$ cat config.mk
export PLATFORM = ihp-sg13g2
export DESIGN_NAME = pc_sequencer
export DESIGN_NICKNAME = d
export VERILOG_FILES = /design/src/rtl/pc_pkg.sv /design/src/rtl/pc_ras.sv /design/src/rtl/pc_sequencer.sv
export SDC_FILE = /design/constraint.sdc
export NUM_CORES = 1
export LEC_CHECK = 0
export BUFFER_PORTS_ARGS = -buffer_cell sg13g2_buf_2
export CAP_MARGIN = 20
export CORE_MARGIN = 20
export CORE_UTILIZATION = 50
export DETAILED_ROUTE_END_ITERATION = 10
export MAX_ROUTING_LAYER = Metal4
export PLACE_DENSITY = 0.82
export SLEW_MARGIN = 20
export SYNTH_ARGS = -nofsm -noshare
export SYNTH_HDL_FRONTEND = slang
export SYNTH_SLANG_ARGS = --single-unit
$ cat constraint.sdc
create_clock -name Clk -period 1.67 [get_ports Clk]
set_clock_uncertainty 0.1 [all_clocks]
set_input_delay 0.0835 -clock Clk [delete_from_list [all_inputs] [get_ports Clk]]
set_output_delay 0.0835 -clock Clk [all_outputs]
set_load 0.005 [all_outputs]
$ cat src/rtl/pc_pkg.sv
// Shared types and default parameters for the fetch-stage program counter.
package pc_pkg;

  typedef enum logic [2:0] {
    NPC_RESET,
    NPC_REDIRECT,
    NPC_HOLD,
    NPC_RAS,
    NPC_SEQ
  } npc_sel_t;

  localparam int PC_WIDTH_DEF   = 32;
  localparam int INC_DEF        = 4;
  localparam int ALIGN_BITS_DEF = 2;
  localparam int RAS_DEPTH_DEF  = 4;

endpackage

$ cat src/rtl/pc_ras.sv
// Circular return-address stack: head points at the top entry, and a push onto
// a full stack silently overwrites the oldest entry.
module pc_ras #(
  parameter int W     = 32,
  parameter int DEPTH = 4
) (
  input  logic         clk,
  input  logic         rst,
  input  logic         push,
  input  logic         pop,
  input  logic         replace,
  input  logic [W-1:0] wdata,
  output logic [W-1:0] top,
  output logic         empty,
  output logic         full
);

  localparam int PW = $clog2(DEPTH);
  localparam int CW = $clog2(DEPTH + 1);

  logic [W-1:0]  mem [DEPTH];
  logic [PW-1:0] head;
  logic [PW-1:0] head_inc;
  logic [CW-1:0] count;

  assign head_inc = head + PW'(1);
  assign top      = mem[head];
  assign empty    = (count == '0);
  assign full     = (count == CW'(DEPTH));

  always_ff @(posedge clk) begin
    if (rst) begin
      head  <= '0;
      count <= '0;
    end else if (push) begin
      head  <= head_inc;
      count <= full ? count : count + CW'(1);
    end else if (pop) begin
      head  <= head - PW'(1);
      count <= count - CW'(1);
    end
  end

  // Entry contents are don't-care after reset, so storage carries no reset.
  always_ff @(posedge clk) begin
    if (!rst && push)         mem[head_inc] <= wdata;
    else if (!rst && replace) mem[head]     <= wdata;
  end

endmodule

$ cat src/rtl/pc_sequencer.sv
// Fetch-stage PC register with redirect/stall/sequential next-PC selection.
// Define PC_RAS_EN to compile in the return-address stack (pc_ras).
module pc_sequencer
  import pc_pkg::*;
#(
  parameter int                  PC_WIDTH   = PC_WIDTH_DEF,
  parameter int                  INC        = INC_DEF,
  parameter logic [PC_WIDTH-1:0] RESET_PC   = '0,
  parameter int                  ALIGN_BITS = ALIGN_BITS_DEF,
  parameter int                  RAS_DEPTH  = RAS_DEPTH_DEF
) (
  input  logic                Clk,
  input  logic                Reset,
  input  logic                Stall_PC,
  input  logic                Redirect_Valid,
  input  logic [PC_WIDTH-1:0] Redirect_Target,
  input  logic                Call,
  input  logic                Return,
  output logic [PC_WIDTH-1:0] PC,
  output logic [PC_WIDTH-1:0] PCPlusInc,
  output logic                Misaligned,
  output logic                RAS_Empty,
  output logic                RAS_Full
);

  localparam logic [PC_WIDTH-1:0] ALIGN_MASK = {PC_WIDTH{1'b1}} << ALIGN_BITS;

  npc_sel_t            sel;
  logic [PC_WIDTH-1:0] pc_q, pc_d, ras_top;
  logic                mis_q, mis_d;
  logic                upd, ras_push, ras_pop, ras_repl, ras_empty, ras_full;

  assign PC         = pc_q;
  assign PCPlusInc  = pc_q + PC_WIDTH'(INC);
  assign Misaligned = mis_q;
  assign RAS_Empty  = ras_empty;
  assign RAS_Full   = ras_full;

  // Stack operations only happen in a cycle that actually advances sequentially.
  assign upd      = !Reset && !Redirect_Valid && !Stall_PC;
  assign ras_push = upd && Call && (!Return || ras_empty);
  assign ras_pop  = upd && Return && !Call && !ras_empty;
  assign ras_repl = upd && Call && Return && !ras_empty;

`ifdef PC_RAS_EN
  pc_ras #(.W(PC_WIDTH), .DEPTH(RAS_DEPTH)) u_ras (
    .clk     (Clk),
    .rst     (Reset),
    .push    (ras_push),
    .pop     (ras_pop),
    .replace (ras_repl),
    .wdata   (PCPlusInc),
    .top     (ras_top),
    .empty   (ras_empty),
    .full    (ras_full)
  );
`else
  assign ras_top   = '0;
  assign ras_empty = 1'b1;
  assign ras_full  = 1'b0;
  logic unused_ras;
  assign unused_ras = &{1'b0, ras_push, ras_pop, ras_repl, ras_top};
`endif

  always_comb begin
    sel = NPC_SEQ;
    if (Reset)                       sel = NPC_RESET;
    else if (Redirect_Valid)         sel = NPC_REDIRECT;
    else if (Stall_PC)               sel = NPC_HOLD;
    else if (Return && !ras_empty)   sel = NPC_RAS;

    pc_d = PCPlusInc;
    case (sel)
      NPC_RESET:    pc_d = RESET_PC;
      NPC_REDIRECT: pc_d = Redirect_Target & ALIGN_MASK;
      NPC_HOLD:     pc_d = pc_q;
      NPC_RAS:      pc_d = ras_top;
      default:      pc_d = PCPlusInc;
    endcase

    mis_d = Redirect_Valid && |(Redirect_Target & ~ALIGN_MASK);
  end

  always_ff @(posedge Clk) begin
    if (Reset) begin
      pc_q  <= RESET_PC;
      mis_q <= 1'b0;
    end else begin
      pc_q  <= pc_d;
      mis_q <= mis_d;
    end
  end

endmodule

==> reports/results.txt, run 1 <==
status: finished clean
Max Slew Vio Count: 0
I/O Buffers: 96
Final ANT Viol Nets: 0
Ports: 105
Worst Path Arrival: 1.38 ns
share of layout cells above drive strength 1: 0.274
vias: 2473
#FFs+latches synth: 31
Post-synth top cells: 38 x xnor2_1, 35 x nand2_1, 31 x dfrbpq_1, 25 x nor2_1, 25 x o21ai_1
Unique masters post-synth: 26
Tapcell Cnt: 0
Synth Area per Inst: 14.0 sq um
top-area cell type share of the netlist area: 0.376
synthesis-to-layout area growth: 48.2%
vias in the first global route: 2425
placed cells: 419
Max IR drop VDD: 3650 uV
Initial Utilization: 0.520
CTS Sinks: 31
Nets: 513
Clk pin slew, worst setup/hold paths: 0.04 ns
Starting DRT DRC Count: 101
crit-path cells: nand4_1 > nor4_2 > and2_2 > nand3_1 > xnor2_1 > buf_2
largest net degree at the start of global routing: 9
Final HPWL DP: 7.97 mm
CTS root buf: buf_4
min setup slack post-route: 0.111 ns
Die Ht: 130 microns
Non-Filler Instances: 474
H-tree depth: 3
Setup violations, final: 0
Worst-Margin Slew: 0.214 ns
DRT Wirelength: 10.7 mm
Avg Vias per Cell: 5.22
Max Cap Viol: 0
row count: 23
global-route wire length before repair: 16.3 mm
initial antenna violation count: 0
pins over their fanout limit: 0
latest clock arrival within the worst-skew pair: 0.22 ns
mapped cell area: 4040 sq um
Worst Setup Start Kind: flop
final core utilization: 0.771
post-synthesis sequential area ratio: 0.376
Max transition margin: 0.915
kind of critical path: reg -> out
Pwr Density: 293 nW/um^2
Final Hold Vio Count: 0
TritonCTS clock tree: done
most frequent cell after synthesis: xnor2_1
core area: 7760 sq um
Inserted Clock Buffers: 9
P_leak: 151 nW
largest cells by area after synthesis: dfrbpq_1 38%, xnor2_1 14%, nand2_1 6.3%
Power, Total: 1.75 mW
chip width: 130 microns
CP Capture Type: output pin
Synth Instances: 288
# DRC: 0
DRT Pass-1 Iters: 4
WL/cell: 22.6 microns
Crit path required time: 1.49 ns
diode count: 0
Total GRT Usage: 0.120
CTS Buffer Depth: 2
minimum clock period: 1.56 ns
Hold Path Class: in -> reg
crit path max fanout: 7
CP max stage cell: dfrbpq_2
Synth area leader: dfrbpq_1
Largest stage delay, worst path: 0.23 ns
top_reg_cell synth: dfrbpq_1
GRT Residual Overflow: 0
Placement Setup Slack: 0.00997 ns
Final Wtd Congestion: 0.728
full die area: 16900 sq um
Yosys warnings: 1
Max Freq: 641 MHz
Tcrit/Tclk final: 0.934
[cell type report]
| type | instances | area, sq um |
|---|---|---|
| Tie cell | 37 | 269 |
| Fill cell | 356 | 1780 |
| Multi-Input combinational cell | 222 | 2310 |
| Clock buffer | 9 | 131 |
| Inverter | 11 | 59.9 |
| Timing Repair Buffer | 163 | 1670 |
| Sequential cell | 31 | 1530 |
| Clock inverter | 1 | 5.44 |
[stage by stage]
step	TNS, ns	hold WS, ns	area [sq um]
floorplan	0	0.0791	4290
global placement	0	0.146	5160
CTS	0	0.00818	5890
global route	-0.00647	0.00338	5980
detailed placement	0	0.149	5160
finish	0	0.0181	5980
[timing repair]
action                     4_1_cts  5_1_grt
hold buffers                    33        0
pin swaps                        3        8
hold endpoints to repair        30        0
setup buffers                    5        7
setup endpoints to repair       16       23
resized for setup                3       15
[final timing paths]
path	startpoint	endpoint	slack [ns]	cells after the start
worst min register to register	PC[31]$_SDFFE_PP0N_	PC[31]$_SDFFE_PP0N_	0.28	2
worst min-delay path	Redirect_Target[14]	PC[14]$_SDFFE_PP0N_	0.02	4
worst max-delay path	PC[19]$_SDFFE_PP0N_	PCPlusInc[29]	0.11	6
worst max register to register	PC[19]$_SDFFE_PP0N_	PC[31]$_SDFFE_PP0N_	0.12	7
[report_power, final]
group | switching (mW) | total [mW] | internal [mW]
clock network | 0.187 | 0.385 | 0.199
registers | 0.0407 | 1.10 | 1.06
logic | 0.114 | 0.269 | 0.155
[registers in the layout, indices dropped and copies added (netlist names)]
register and count:
PC 30, Misaligned 1
[placed cells by master (no fill, tap or decap), types with 11 or more instances in the layout]
master         netlist  routed
buf_1               20      29
xor2_1              16      16
dfrbpq_1            31      22
tiehi                1      32
nand3_1             11      11
dlygate4sd3_1        0      33
buf_2                2     100
o21ai_1             25      25
xnor2_1             38      38
inv_1               11      12
nor2_1              25      24
nand2_1             35      33
a21oi_1             18      18
[layer usage]
metal / global-route usage / wire [microns] / share of wire / up-vias
Metal2: 0.237 / 6090 / 0.57 / 1109
Metal1: - / - / - / 1305
Metal5: - / 0 / 0 / -
Metal4: 0 / 314 / 0.029 / 0
Metal3: 0.122 / 4310 / 0.40 / 59
[worst max-delay path, delay by kind of cell (launching register included)]
kind / cells / cell delay [ns]
xor gates and xnor gates: 1 / 0.11
buffers and inverters: 1 / 0.08
DFF: 1 / 0.23
and+or+nand+nor: 4 / 0.74
[cell families (layout without fill, tap and decap cells)]
family | after synthesis | in the layout | synth area share
other | 2 | 37 | 0.00359
XOR/XNOR | 54 | 54 | 0.194
AND/OR/NAND/NOR | 125 | 125 | 0.274
AO/OA/AOI/OAI | 43 | 43 | 0.0966
flip-flops | 31 | 31 | 0.376
buffers and inverters | 33 | 184 | 0.0553
(Power assumes the default switching activity.)
==> inputs of run 2 (changes only) <==
--- a/config.mk
+++ b/config.mk
@@ -8,10 +8,9 @@
 export BUFFER_PORTS_ARGS = -buffer_cell sg13g2_buf_2
 export CAP_MARGIN = 20
 export CORE_MARGIN = 20
-export CORE_UTILIZATION = 50
+export CORE_UTILIZATION = 31
 export DETAILED_ROUTE_END_ITERATION = 10
 export MAX_ROUTING_LAYER = Metal4
-export PLACE_DENSITY = 0.82
 export SLEW_MARGIN = 20
 export SYNTH_ARGS = -nofsm -noshare
 export SYNTH_HDL_FRONTEND = slang
==> run 2 against run 1 <==
Non-clock buffer count rose by 4. Sequential power barely moved. Routed wire length rose by 2.5%. Die area rose by 41%. Combinational power rose by 2%. First-iteration DRC count rose by 18%. Utilization fell by 29 points. Count of clock-buffer cells in the layout did not move. Critical path depth rose by 2.
==> reports/results.txt, run 2 (same netlist as run 1, synthesis figures left out) <==
WL/cell: 23.0 microns
Ports: 105
kind of critical path: reg -> out
vias: 2424
Max Cap Viol: 0
Initial Utilization: 0.324
Inserted Clock Buffers: 9
I/O Buffers: 96
placed cells: 425
Final ANT Viol Nets: 0
Power, Total: 1.75 mW
vias in the first global route: 2566
Crit path required time: 1.49 ns
status: finished clean
Setup violations, final: 0
Tapcell Cnt: 0
crit-path cells: nand3_1 > buf_2 > buf_2 > or3_1 > nor2_1 > nand2_1 > xnor2_1 > buf_2
largest net degree at the start of global routing: 9
CP Capture Type: output pin
Avg Vias per Cell: 5.07
min setup slack post-route: 0.113 ns
Starting DRT DRC Count: 119
Die Ht: 154 microns
Placement Setup Slack: 0.0668 ns
Metal3 Usage GRT: 0.0969
CTS Sinks: 31
minimum clock period: 1.56 ns
Tcrit/Tclk final: 0.932
setup TNS: 0 ns
Final Hold Vio Count: 0
Max transition margin: 0.897
pins over their fanout limit: 0
GRT Residual Overflow: 0
initial antenna violation count: 0
grt peak-use layer: Metal2
wire length on Metal2: 6.15 mm
CP dominant cell by count: buf_2
row count: 29
chip width: 154 microns
P_leak: 429 nW
Max Freq: 642 MHz
CTS root buf: buf_4
global-route wire length before repair: 16.8 mm
crit path max fanout: 8
Max IR drop VDD: 8660 uV
CTS Buffer Depth: 2
Hold Path Class: in -> reg
TritonCTS clock tree: done
Largest stage delay, worst path: 0.23 ns
Nets: 517
wire length on Metal4: 105 microns
Non-Filler Instances: 478
Final Wtd Congestion: 0.699
Global Route Metal4 Usage: 0
Total GRT Usage: 0.0873
latest clock arrival within the worst-skew pair: 0.22 ns
Largest register FFs: 30
synthesis-to-layout area growth: 49.4%
WL Metal3: 4.72 mm
CP max stage cell: dfrbpq_2
diode count: 0
core area: 12500 sq um
H-tree depth: 3
DRT Pass-1 Iters: 4
Worst Setup Start Kind: flop
full die area: 23800 sq um
Clk pin slew, worst setup/hold paths: 0.04 ns
share of layout cells above drive strength 1: 0.280
Metal2 usage: 0.162
Pwr Density: 291 nW/um^2
RSZ-0062 raised after global routing: true
Worst-Margin Slew: 0.259 ns
Final HPWL DP: 8.74 mm
DRT Wirelength: 11.0 mm
Worst Path Arrival: 1.37 ns
# DRC: 0
most frequent cells in the layout: 102 x buf_2, 38 x xnor2_1, 34 x dlygate4sd3_1
most common cell after layout, fill and taps aside: buf_2
Max Slew Vio Count: 0
final core utilization: 0.484
run 2: path summary, 6_finish.rpt:
path	endpoint	slack, ns	cells past startpoint	from
max reg2reg	PC[31]$_SDFFE_PP0N_	0.18	7	PC[12]$_SDFFE_PP0N_
min reg2reg	PC[31]$_SDFFE_PP0N_	0.27	2	PC[31]$_SDFFE_PP0N_
max	PCPlusInc[13]	0.11	8	PC[2]$_SDFFE_PP0N_
min	PC[28]$_SDFFE_PP0N_	0.03	4	Reset
run 2: what timing repair did:
| item | CTS | global route |
|---|---|---|
| resized for setup | 3 | 20 |
| setup endpoints to repair | 18 | 29 |
| hold buffers | 34 | 0 |
| endpoints found under the hold margin | 31 | 0 |
| pin swaps | 3 | 8 |
| setup buffers | 5 | 5 |
run 2: cell type report:
class / count / area (sq um)
repair buffers: 167 / 1720
flip-flops and latches: 31 / 1540
clock inverters: 1 / 5.44
multi-input cells: 222 / 2310
fillers: 793 / 6440
tie cells: 37 / 269
clock buffers: 9 / 131
inverters: 11 / 59.9
run 2: through the flow:
stage / hold slack (ns) / area, sq um
2_1_floorplan: 0.0791 / 4290
3_3_place_gp: 0.148 / 5200
3_5_place_dp: 0.154 / 5200
4_1_cts: 0.0286 / 5950
5_1_grt: 0.0339 / 6030
6_report: 0.0327 / 6030
run 2: where the power goes:
part | internal [mW] | switching [mW]
Clock | 0.198 | 0.183
Sequential | 1.06 | 0.0394
Combinational | 0.159 | 0.116
Total | 1.42 | 0.338
run 2: layer usage:
metal	part of all wire	vias up
Metal2	0.56	1082
Metal5	0	-
Metal3	0.43	32
Metal1	-	1310
Metal4	0.0096	0
run 2: critical path, delay by kind of cell, from the launching register on:
family,cells,cell delay [ns]
XOR/XNOR,1,0.11
buffers and inverters,3,0.34
flip-flops,1,0.23
AND/OR/NAND/NOR,4,0.48
